### src/rtl/irq_timer_ctrl_pkg.sv
// Shared definitions for the machine timer / interrupt aggregator: register offsets,
// claim ID width, timer width and the byte-strobe merge helper.
package irq_timer_ctrl_pkg;

    localparam int TIMER_W    = 64;
    localparam int CLAIM_ID_W = 5;

    localparam int REG_MTIME_LO    = 'h00;
    localparam int REG_MTIME_HI    = 'h04;
    localparam int REG_MTIMECMP_LO = 'h08;
    localparam int REG_MTIMECMP_HI = 'h0C;
    localparam int REG_PRESCALE    = 'h10;
    localparam int REG_PENDING     = 'h14;
    localparam int REG_ENABLE      = 'h18;
    localparam int REG_CLAIM       = 'h1C;

    function automatic logic [31:0] apply_wstrb(input logic [31:0] old_val,
                                                 input logic [31:0] wdata,
                                                 input logic [3:0]  wstrb);
        logic [31:0] res;
        for (int b = 0; b < 4; b++) begin
            res[8*b +: 8] = wstrb[b] ? wdata[8*b +: 8] : old_val[8*b +: 8];
        end
        return res;
    endfunction

endpackage

### src/rtl/irq_sync_edge.sv
// Two-flop synchroniser plus rising-edge detect; level valid 2 cycles after input,
// rise pulses for exactly one cycle. No flow control.
module irq_sync_edge #(
    parameter int W = 8
) (
    input  logic         clk,
    input  logic         rst_n,
    input  logic [W-1:0] async_i,
    output logic [W-1:0] level_o,
    output logic [W-1:0] rise_o
);

    logic [W-1:0] meta_q;
    logic [W-1:0] sync_q;
    logic [W-1:0] prev_q;

    always_ff @(posedge clk or negedge rst_n) begin
        if (!rst_n) begin
            meta_q <= '0;
            sync_q <= '0;
            prev_q <= '0;
        end else begin
            meta_q <= async_i;
            sync_q <= meta_q;
            prev_q <= sync_q;
        end
    end

    assign level_o = sync_q;
    assign rise_o  = sync_q & ~prev_q;

endmodule

### src/rtl/irq_timer_ctrl.sv
// Machine timer (mtime/mtimecmp) and N-source pending/enable/claim block driving ti/ei.
// Reads respond exactly one cycle after accept; req_ready is tied high (no back-pressure).
module irq_timer_ctrl
    import irq_timer_ctrl_pkg::*;
#(
    parameter int               N_SRC     = 8,
    parameter logic [N_SRC-1:0] EDGE_MASK = '0,
    parameter int               ADDR_W    = 5
) (
    input  logic              clk,
    input  logic              rst,
    input  logic              req_valid,
    input  logic              req_we,
    input  logic [ADDR_W-1:0] req_addr,
    input  logic [31:0]       req_wdata,
    input  logic [3:0]        req_wstrb,
    output logic              req_ready,
    output logic              rsp_valid,
    output logic [31:0]       rsp_rdata,
    input  logic [N_SRC-1:0]  irq_src,
    output logic              ti,
    output logic              ei
);

    logic [TIMER_W-1:0] mtime_q, mtime_d;
    logic [TIMER_W-1:0] mtimecmp_q, mtimecmp_d;
    logic [15:0]        prescale_q, prescale_d;
    logic [15:0]        tick_q, tick_d;
    logic [N_SRC-1:0]   pending_q, pending_d;
    logic [N_SRC-1:0]   enable_q, enable_d;
    logic [N_SRC-1:0]   in_service_q, in_service_d;
    logic               ti_q, ei_q, rsp_valid_q;
    logic [31:0]        rsp_rdata_q, rdata;

    logic [N_SRC-1:0]   src_level, src_rise;
    logic [N_SRC-1:0]   claim_cand, claim_onehot, complete_mask, w1c_mask, set_vec, clr_vec;
    logic [CLAIM_ID_W-1:0] claim_id;
    logic [ADDR_W-1:0]  addr_w;
    logic               wr, rd, claim_rd, tick_hit;
    logic               sel_mlo, sel_mhi, sel_clo, sel_chi, sel_pre, sel_pend, sel_en, sel_claim;
    logic               unused_addr_bits;

    irq_sync_edge #(.W(N_SRC)) u_sync (
        .clk     (clk),
        .rst_n   (rst),
        .async_i (irq_src),
        .level_o (src_level),
        .rise_o  (src_rise)
    );

    assign wr       = req_valid & req_we;
    assign rd       = req_valid & ~req_we;
    assign addr_w   = {req_addr[ADDR_W-1:2], 2'b00};
    assign unused_addr_bits = ^req_addr[1:0];

    assign sel_mlo   = (addr_w == ADDR_W'(REG_MTIME_LO));
    assign sel_mhi   = (addr_w == ADDR_W'(REG_MTIME_HI));
    assign sel_clo   = (addr_w == ADDR_W'(REG_MTIMECMP_LO));
    assign sel_chi   = (addr_w == ADDR_W'(REG_MTIMECMP_HI));
    assign sel_pre   = (addr_w == ADDR_W'(REG_PRESCALE));
    assign sel_pend  = (addr_w == ADDR_W'(REG_PENDING));
    assign sel_en    = (addr_w == ADDR_W'(REG_ENABLE));
    assign sel_claim = (addr_w == ADDR_W'(REG_CLAIM));
    assign claim_rd  = rd & sel_claim;

    assign claim_cand = pending_q & enable_q & ~in_service_q;

    // Descending scan so the lowest-index candidate is the one left standing.
    always_comb begin
        claim_id     = '0;
        claim_onehot = '0;
        for (int i = N_SRC - 1; i >= 0; i--) begin
            if (claim_cand[i]) begin
                claim_id        = CLAIM_ID_W'(i + 1);
                claim_onehot    = '0;
                claim_onehot[i] = 1'b1;
            end
        end
    end

    always_comb begin
        complete_mask = '0;
        w1c_mask      = '0;
        for (int i = 0; i < N_SRC; i++) begin
            complete_mask[i] = wr && sel_claim && (req_wdata == 32'(i + 1));
            w1c_mask[i]      = wr && sel_pend && req_wstrb[i/8] && req_wdata[i];
        end
    end

    always_comb begin
        tick_hit     = (tick_q == prescale_q);
        tick_d       = tick_hit ? '0 : tick_q + 16'd1;
        mtime_d      = tick_hit ? mtime_q + TIMER_W'(1) : mtime_q;
        mtimecmp_d   = mtimecmp_q;
        prescale_d   = prescale_q;
        enable_d     = enable_q;
        in_service_d = in_service_q;

        if (wr) begin
            if (sel_mlo) mtime_d = {mtime_q[63:32], apply_wstrb(mtime_q[31:0], req_wdata, req_wstrb)};
            if (sel_mhi) mtime_d = {apply_wstrb(mtime_q[63:32], req_wdata, req_wstrb), mtime_q[31:0]};
            if (sel_clo) mtimecmp_d[31:0]  = apply_wstrb(mtimecmp_q[31:0], req_wdata, req_wstrb);
            if (sel_chi) mtimecmp_d[63:32] = apply_wstrb(mtimecmp_q[63:32], req_wdata, req_wstrb);
            if (sel_pre) begin
                prescale_d[15:8] = req_wstrb[1] ? req_wdata[15:8] : prescale_q[15:8];
                prescale_d[7:0]  = req_wstrb[0] ? req_wdata[7:0]  : prescale_q[7:0];
                tick_d           = '0;
            end
            if (sel_en) begin
                for (int i = 0; i < N_SRC; i++) begin
                    if (req_wstrb[i/8]) enable_d[i] = req_wdata[i];
                end
            end
            if (sel_claim) in_service_d = in_service_q & ~complete_mask;
        end
        if (claim_rd) in_service_d = in_service_q | claim_onehot;

        // Level sources are gated by next-cycle in_service so a claimed line does not
        // re-pend behind the claim, and re-pends in the same cycle it is completed.
        set_vec   = (EDGE_MASK & src_rise) | (~EDGE_MASK & src_level & ~in_service_d);
        clr_vec   = w1c_mask | (claim_rd ? claim_onehot : '0);
        pending_d = (pending_q & ~clr_vec) | set_vec;
    end

    always_comb begin
        rdata = '0;
        if (sel_mlo)   rdata = mtime_q[31:0];
        if (sel_mhi)   rdata = mtime_q[63:32];
        if (sel_clo)   rdata = mtimecmp_q[31:0];
        if (sel_chi)   rdata = mtimecmp_q[63:32];
        if (sel_pre)   rdata = {16'h0000, prescale_q};
        if (sel_pend)  rdata = 32'(pending_q);
        if (sel_en)    rdata = 32'(enable_q);
        if (sel_claim) rdata = 32'(claim_id);
    end

    always_ff @(posedge clk or negedge rst) begin
        if (!rst) begin
            mtime_q      <= '0;
            mtimecmp_q   <= '1;
            prescale_q   <= '0;
            tick_q       <= '0;
            pending_q    <= '0;
            enable_q     <= '0;
            in_service_q <= '0;
            ti_q         <= 1'b0;
            ei_q         <= 1'b0;
            rsp_valid_q  <= 1'b0;
            rsp_rdata_q  <= '0;
        end else begin
            mtime_q      <= mtime_d;
            mtimecmp_q   <= mtimecmp_d;
            prescale_q   <= prescale_d;
            tick_q       <= tick_d;
            pending_q    <= pending_d;
            enable_q     <= enable_d;
            in_service_q <= in_service_d;
            ti_q         <= (mtime_q >= mtimecmp_q);
            ei_q         <= |claim_cand;
            rsp_valid_q  <= rd;
            if (rd) rsp_rdata_q <= rdata;
        end
    end

    assign req_ready = 1'b1;
    assign rsp_valid = rsp_valid_q;
    assign rsp_rdata = rsp_rdata_q;
    assign ti        = ti_q;
    assign ei        = ei_q;

endmodule

### config.mk
export PLATFORM = ihp-sg13g2
export DESIGN_NAME = irq_timer_ctrl
export DESIGN_NICKNAME = d
export VERILOG_FILES = /design/src/rtl/irq_timer_ctrl_pkg.sv /design/src/rtl/irq_sync_edge.sv /design/src/rtl/irq_timer_ctrl.sv
export SDC_FILE = /design/constraint.sdc
export NUM_CORES = 1
export LEC_CHECK = 0
export BUFFER_PORTS_ARGS = -buffer_cell sg13g2_buf_2
export CORE_UTILIZATION = 60
export CTS_CLUSTER_SIZE = 5
export DETAILED_ROUTE_END_ITERATION = 7
export GPL_TIMING_DRIVEN = 1
export HOLD_SLACK_MARGIN = 0.03
export PLACE_DENSITY = 0.81
export RECOVER_POWER = 25
export SLEW_MARGIN = 20
export SYNTH_ARGS = -nofsm -noshare
export SYNTH_HDL_FRONTEND = slang
export SYNTH_SLANG_ARGS = --single-unit
### constraint.sdc
create_clock -name clk -period 4 [get_ports clk]
set_input_delay 1 -clock clk [delete_from_list [all_inputs] [get_ports clk]]
set_output_delay 1 -clock clk [all_outputs]
set_load 0.03 [all_outputs]
Word-level counts from Yosys, hierarchy flattened:

Cells that the tools add are included.

* register bits after elaboration: 235
* input bits: 53
* output and inout bits: 36

* $add $sub $neg: 2
* $lt $le $gt $ge: 1
* equal/unequal tests: 26
* mux-type cells: 39
* bitwise operators: 16
* reduce and logical (&&, ||, !) cells: 40

Operators with widths (number)
* 32-bit two-way mux: 8
* 64-bit two-way mux: 4
* 32-bit by 3-bit equality test with 1-bit output (second input constant): 4
* 8-bit two-way mux: 16
* 64-bit by 1-bit adder with 64-bit output (second input constant): 1
* 32-bit by 2-bit equality test with 1-bit output (second input constant): 2
* 64-bit >= comparator: 1
* 16-bit two-way mux: 3
* 8-bit bitwise AND: 5
* 3-bit AND reduction: 11
* 32-bit by 1-bit equality test with 1-bit output (second input constant): 1
* 32-bit by 4-bit equality test with 1-bit output (second input constant): 1
* 8-bit inverter: 4
* 5-bit two-way mux: 5
* 3-bit inequality test (second input constant): 8
* 8-bit bitwise OR: 3
* 1-bit logical AND: 19
* 16-bit by 1-bit adder with 16-bit output (second input constant): 1
* 16-bit equality test: 1
* 2-bit AND reduction: 8
* 3-bit equality test (second input constant): 4
* 4-bit two-way mux: 3
* 8-bit OR reduction: 1
* 3-bit by 2-bit equality test with 1-bit output (second input constant): 2
* other kinds (6): 8

Longest topological paths before layout:

Gate-level depths: netlist (run 1).

* depth after elaboration: 15
* gate-level depth with buffers: 13

By module:

From an unflattened synthesis (run 1), not the netlist that was laid out.

* cells, all modules: 1685
* area total of the unflattened synthesis: 25934.1 µm²

Modules (own cells, without submodules)
* irq_timer_ctrl: instances 1, cells an instance 1653, area each 24656.8 µm²
* irq_sync_edge: instances 1, cells an instance 32, area each 1277.3 µm²

Worst setup path after synthesis (run 1):

Ideal clock, no wire load.

* path type: input-to-reg
* start point: input req_addr[2]
* end point: register mtime_q[8]
* library setup time: 0.128 ns
* arrival time: 2.143 ns
* required time: 3.872 ns
* slack: 1.730 ns
* cell stages on the path: 11
* buffers on the path: 4
* cell sequence: buf_2 > nor2_1 > nor2b_1 > nor2b_1 > buf_2 > nor3_1 > buf_1 > and4_1 > buf_1 > a21o_1 > a22oi_1

* word-level cells in the longest chain between the ends: 4
* elaborated cells between the ends (all ways): 8
* those cells by class: 3 x eq/ne; 3 x mux; 2 x reduce/logical

Ends and longest elaborated chain
* start: declaration: RTL line irq_timer_ctrl.sv:14 `input logic [ADDR_W-1:0] req_addr,`
* 5-bit logical NOT: RTL line irq_timer_ctrl.sv:56 `assign sel_mlo = (addr_w == ADDR_W'(REG_MTIME_LO));`
* 64-bit two-way mux: RTL line irq_timer_ctrl.sv:100 `if (sel_mlo) mtime_d = {mtime_q[63:32], apply_wstrb(mtime_q[31:0], req_wdata, req_wstrb)};`
* 64-bit two-way mux: RTL line irq_timer_ctrl.sv:101 `if (sel_mhi) mtime_d = {apply_wstrb(mtime_q[63:32], req_wdata, req_wstrb), mtime_q[31:0]};`
* 64-bit two-way mux: RTL line irq_timer_ctrl.sv:99 `if (wr) begin`
* end signal: assignment: RTL line irq_timer_ctrl.sv:151 `mtime_q <= mtime_d;`
* end: declaration: RTL line irq_timer_ctrl.sv:25 `logic [TIMER_W-1:0] mtime_q, mtime_d;`

Several ways; a longest one is shown, not always the timed one. The select of a mux whose other input is x is not followed.
A chain may end at the register's enable or synchronous reset.

Final worst setup path (run 1):

* start point: input req_addr[2]
* end point: register mtime_q[19]

The elaborated chain is that of the path after synthesis.

==> results of run 1 <==
cells by family (layout without fill, tap and decap cells):
family	Yosys count	count (layout)	share of synthesized area, %
compound gates	420	420	15.7
flops	235	235	43.0
xor+xnor	69	69	3.74
mux	62	62	5.25
buf+inv	378	397	10.6
other cells	1	1	0.0271
simple gates	656	656	21.7
power breakdown:
part | switching [mW] | internal (mW)
sequential | 0.393 | 3.75
clock | 0.821 | 1.89
combinational | 0.727 | 0.539
layout make-up:
| cell class | instances | share of cell area, % |
|---|---|---|
| clock buffers | 57 | 8.31 |
| inverters | 100 | 1.89 |
| multi-input cells | 1207 | 43.1 |
| flip-flops and latches | 235 | 40.0 |
| tie cells | 1 | 0.0252 |
| repair buffers | 240 | 6.60 |
sequential cells by signal, summed over array words and instances (netlist names), 8 cells and up:
register and count:
u_sync.level_o 8, mtimecmp_q 64, u_sync.meta_q 8, in_service_q 8, prescale_q 16, enable_q 8, pending_q 8, rsp_rdata 32
tick_q 16, mtime_q 64
routing by layer:
metal	global-route usage, %	wire length (microns)	up-vias
Metal5	0	129	-
Metal4	0.833	5890	18
Metal3	20.6	27300	898
Metal2	32.3	28300	6316
Metal1	-	-	6428
synth_stat cells, drive strengths merged:
master	n	area, sq um
o21ai	188	1710
buf	278	2290
mux2	48	871
a21o	14	178
nor2b	13	122
inv	100	544
and2	31	281
or4	5	72.6
nor3	46	417
nand2b	22	200
and4	16	232
a221oi	39	566
mux4	14	533
a21oi	107	971
and3	21	267
dfrbpq	235	11500
nor2	163	1180
nand3b	20	254
nand3	50	454
tiehi	1	7.26
a22oi	72	781
nand4	32	348
nor4	39	468
xnor2	36	523
nand2	170	1240
or2	27	245
xor2	33	479
or3	1	12.7
stage by stage:
stage	util (%)	power [mW]	setup slack [ns]	hold WS, ns	instances
final	65.6	8.13	1.06	0.190	1840
after global routing	65.6	8.39	0.993	0.195	1840
after CTS	65.6	8.10	1.16	0.190	1840
after detailed placement	60.2	5.38	0.846	0.184	1783
after global placement	60.2	5.32	0.901	0.185	1783
after floorplan	-	5.08	1.73	0.184	1821
worst max-delay path by stage:
stage / from / to / slack (ns) / cells past startpoint
3_5_place_dp: req_addr[2] / mtime_q[22]$_DFFE_PN0P_ / 0.85 / 11
3_3_place_gp: req_addr[2] / mtime_q[22]$_DFFE_PN0P_ / 0.90 / 11
4_1_cts: prescale_q[15]$_DFFE_PN0P_ / mtime_q[63]$_DFFE_PN0P_ / 1.16 / 8
6_report: req_addr[2] / mtime_q[19]$_DFFE_PN0P_ / 1.06 / 11
2_1_floorplan: req_addr[2] / mtime_q[8]$_DFFE_PN0P_ / 1.73 / 11
5_1_grt: req_addr[2] / mtime_q[22]$_DFFE_PN0P_ / 0.99 / 11
==> flow_summary.ini, run 1 <==
[place]
dp_hpwl_microns = 46800
port_buffers = 85
placement.cell_area_sq_um = 26400
routabilityCongestion = 0.523

[setup_path]
path_class = in -> reg
critPathLaunchType = input port
crit_required_ns = 4.18
cp_max_fo = 8
worstPathArrival_ns = 3.12
endpoint_kind = flop
crit_top_cell = buf_1
cp_top_family = simple AND/OR/NAND/NOR gates
reg2reg_slack_ns = 1.21
ff2ff_path_depth = 8
timing.rr.start = prescale_q[15]$_DFFE_PN0P_
cp_num_buf_inv = 5
slowest_stage = nor2_1
critical_path.cell_chain = buf_2, buf_1, nor2_1, nor2b_1, nor2b_1, buf_1, buf_1, nand2_1, inv_1, o21ai_1, a22oi_1
r2r-end = mtime_q[63]$_DFFE_PN0P_
critPathMaxStageDelay_ns = 0.32

[cells_and_area]
fillers = 2087
most-common-layout-cells = dfrbpq_1, o21ai_1, nand2_1
final_common_cell = dfrbpq_1
seq_area_sq_um = 11500
area_growth_pct = 7.48
nets = 1894
multi_input_area_sq_um = 12400
drive_gt1_share_pct = 8.10
design_area_sq_um = 28800
insertedDiodeCount = 0

[synth]
synth_seq_area_share_pct = 43.0
ys_warn_count = 1
avgSynthCellArea_sq_um = 14.7
synth_cell_types = 35
synth_nets = 1874
synth_area_sq_um = 26800
syn_inst = 1821
ys_seq_elements = 235

[grt]
grt_antenna_before_repair = 0
grt_pass1_vias = 12900
grt_max_degree = 9
grt_overflow = 0
grt_use_total_pct = 13.1
grt_pass1_wl_microns = 93700

[hold_path]
worstHoldStart = u_sync.meta_q[7]$_DFF_PN0_
hp-class = reg -> reg
worstHoldEndpoint = u_sync.level_o[7]$_DFF_PN0_
worstHoldPathCells = 0

[floorplan]
rows = 55
start_util_pct = 61.1
die_area_sq_um = 60600
num_tap_cells = 0
dieWidth_microns = 246
io_pins = 89
core_sq_um = 43800
fp.dieH_microns = 246

[clock_network]
cts_sinks = 235
cts_buffers = 56
cts_hold_buf = 0
clock_path_buffers = 3
root_buffer = buf_8
h-tree-depth = 3
postCtsResizedCells = 0
clk_pin_slew_ns = 0.02
clk_latency_ns = 0.32
post_cts.repair.setup_buffers = 0
cts_tree = done

[timing]
timing.fmax_ghz = 0.341
fin_skew_ns = 0.0124
period_share_pct = 73.4
rsz0062_at_grt = false
finalSetupViolations = 0
finalHoldViolations = 0
finalCriticalPeriod_ns = 2.94
drv_slew = 0
slew_headroom_pct = 69.8
drv_fanout = 0
worst_slew_pin_slew_ns = 0.758
setup_tns_ns = 0

[routing]
drtIter0Drc = 1290
drt_first_pass_iters = 5
viasPerCell = 7.42
ant_nets = 0
wl_microns = 61600
wl_per_cell_microns = 33.5
drc_errors = 0
vias = 13700

[power]
p_per_area_nw_per_um2 = 283
vdd_drop_max_mv = 6.94
total_leakage_power_nw = 1140

[outcome]
status = finished clean

[run]
maxCapViolCount = 0
Note: power is estimated with default switching activity, not from simulation.
==> run 2, diff against run 1 <==
- clock period: 4 -> 3 ns (I/O delays scaled with it)
==> run 2 against run 1 <==
  * Via count is 0.86% higher
  * Critical endpoint is now pending_q[3]$_DFF_PN0_
  * Largest cell class unchanged
  * Non-clock buffer count is 15 higher
  * Final cell count is 0.82% higher
  * First-iteration DRC count is 1.6% lower
  * Routed wire length hardly changed
  * Final area is 0.39% higher
==> flow_summary.ini, run 2 (synthesized netlist as in run 1, its figures left out) <==
[place]
routabilityCongestion = 0.512
port_buffers = 85
place_ws_ns = 0.280
dp_hpwl_microns = 46600

[timing]
drv_slew = 0
finalCriticalPeriod_ns = 2.49
period_share_pct = 83.1
drv_fanout = 0
slew_headroom_pct = 74.0
setup_tns_ns = 0
worst_slew_pin_slew_ns = 0.651
rsz0062_at_grt = false
fin_ws_ns = 0.507
finalSetupViolations = 0
finalHoldViolations = 0
fin_skew_ns = 0.00993
timing.fmax_ghz = 0.401

[clock_network]
cts_sinks = 235
clk_latency_ns = 0.32
cts_buffers = 56
cts_tree = done
clock_path_buffers = 3
cts_hold_buf = 0
h-tree-depth = 3
root_buffer = buf_8
clk_pin_slew_ns = 0.02
postCtsResizedCells = 0
post_cts.repair.setup_buffers = 0

[setup_path]
critPathLaunchType = input port
worstPathArrival_ns = 2.67
ff2ff_path_depth = 7
r2r-end = mtime_q[62]$_DFFE_PN0P_
cp_max_fo = 6
timing.rr.start = tick_q[8]$_DFF_PN0_
endpoint_kind = flop
reg2reg_slack_ns = 0.52
path_class = in -> reg
crit_required_ns = 3.18

[power]
switching_share_pct = 24.0
internal-power_mw = 8.25
p_sw_mw = 2.60
total_leakage_power_nw = 1120
vdd_drop_max_mv = 6.70
pwr-share-comb_pct = 15.6
sequentialPowerShare_pct = 51.1
power.share.clock_pct = 33.4
p_per_area_nw_per_um2 = 376

[grt]
grt_max_degree = 9
grt_antenna_before_repair = 0
grt_pass1_wl_microns = 93100
grt_overflow = 0
grt_use_total_pct = 13.1
grt_pass1_vias = 12900

[routing]
drtIter0Drc = 1269
drt_first_pass_iters = 5
ant_nets = 0
drc_errors = 0
wl_per_cell_microns = 33.2
wl_microns = 61600
vias = 13800
viasPerCell = 7.43

[floorplan]
dieWidth_microns = 246
fp.dieH_microns = 246
core_sq_um = 43800
io_pins = 89
rows = 55
start_util_pct = 61.1
num_tap_cells = 0
die_area_sq_um = 60600

[cells_and_area]
area_growth_pct = 7.90
final_common_cell = dfrbpq_1
fillers = 2133
insertedDiodeCount = 0
drive_gt1_share_pct = 8.14
most-common-layout-cells = dfrbpq_1, o21ai_1, nand2_1
nets = 1909

[hold_path]
worstHoldStart = u_sync.meta_q[0]$_DFF_PN0_
hp-class = reg -> reg
worstHoldEndpoint = u_sync.level_o[0]$_DFF_PN0_
worstHoldPathCells = 0

[outcome]
status = finished clean

[run]
maxCapViolCount = 0
## run 2: stage by stage
step                      utilization [%]  instance area (sq um)  instances  power, mW  hold WS [ns]
after floorplan                         -                  26800       1821       6.78         0.184
after global placement               60.5                  26500       1798       7.10         0.184
after detailed placement             60.5                  26500       1798       7.19         0.185
after CTS                            65.9                  28900       1855       10.8         0.190
after global routing                 65.9                  28900       1855       11.2         0.194
final                                65.9                  28900       1855       10.9         0.191
## run 2: per-layer routing
layer	track usage [%]	vias to the layer above	wire (microns)
Metal3	20.4	861	27300
Metal1	-	6454	-
Metal5	0.00568	-	212
Metal4	0.776	30	5630
Metal2	32.6	6433	28400
## run 2: worst max-delay path, cell delays in order
cell	delay (ns)
buf_2	0.11
nor4_1	0.34
nand4_1	0.18
nor3_1	0.26
nand4_1	0.37
nor3_1	0.36
a22oi_1	0.16
o21ai_1	0.12
## run 2: how the worst max path moves through the flow
stage / from / to / slack [ns] / depth (start not counted)
2_1_floorplan: req_addr[2] / mtime_q[8]$_DFFE_PN0P_ / 0.98 / 11
3_3_place_gp: req_wdata[15] / pending_q[5]$_DFF_PN0_ / 0.43 / 8
4_1_cts: tick_q[8]$_DFF_PN0_ / mtime_q[62]$_DFFE_PN0P_ / 0.60 / 7
5_1_grt: tick_q[8]$_DFF_PN0_ / mtime_q[61]$_DFFE_PN0P_ / 0.39 / 7
3_5_place_dp: req_wdata[15] / pending_q[3]$_DFF_PN0_ / 0.28 / 8
6_report: req_wdata[15] / pending_q[3]$_DFF_PN0_ / 0.51 / 8
## run 2: final cells by class
type	instances	area [sq um]	share of cell area (%)
sequential	235	11500	39.9
timing repair buffer	255	2010	6.96
clock buffer	57	2390	8.28
multi-input combinational	1207	12400	43.0
tie	1	7.26	0.0251
inverter	100	544	1.89
## run 2: power groups by stage
stage / Combinational (mW) / Clock, mW / Sequential (mW)
global route: 1.85 / 3.74 / 5.60
detailed placement: 1.65 / 0 / 5.54
floorplan: 1.55 / 0 / 5.22
global placement: 1.58 / 0 / 5.52
finish: 1.69 / 3.62 / 5.54
CTS: 1.67 / 3.62 / 5.52
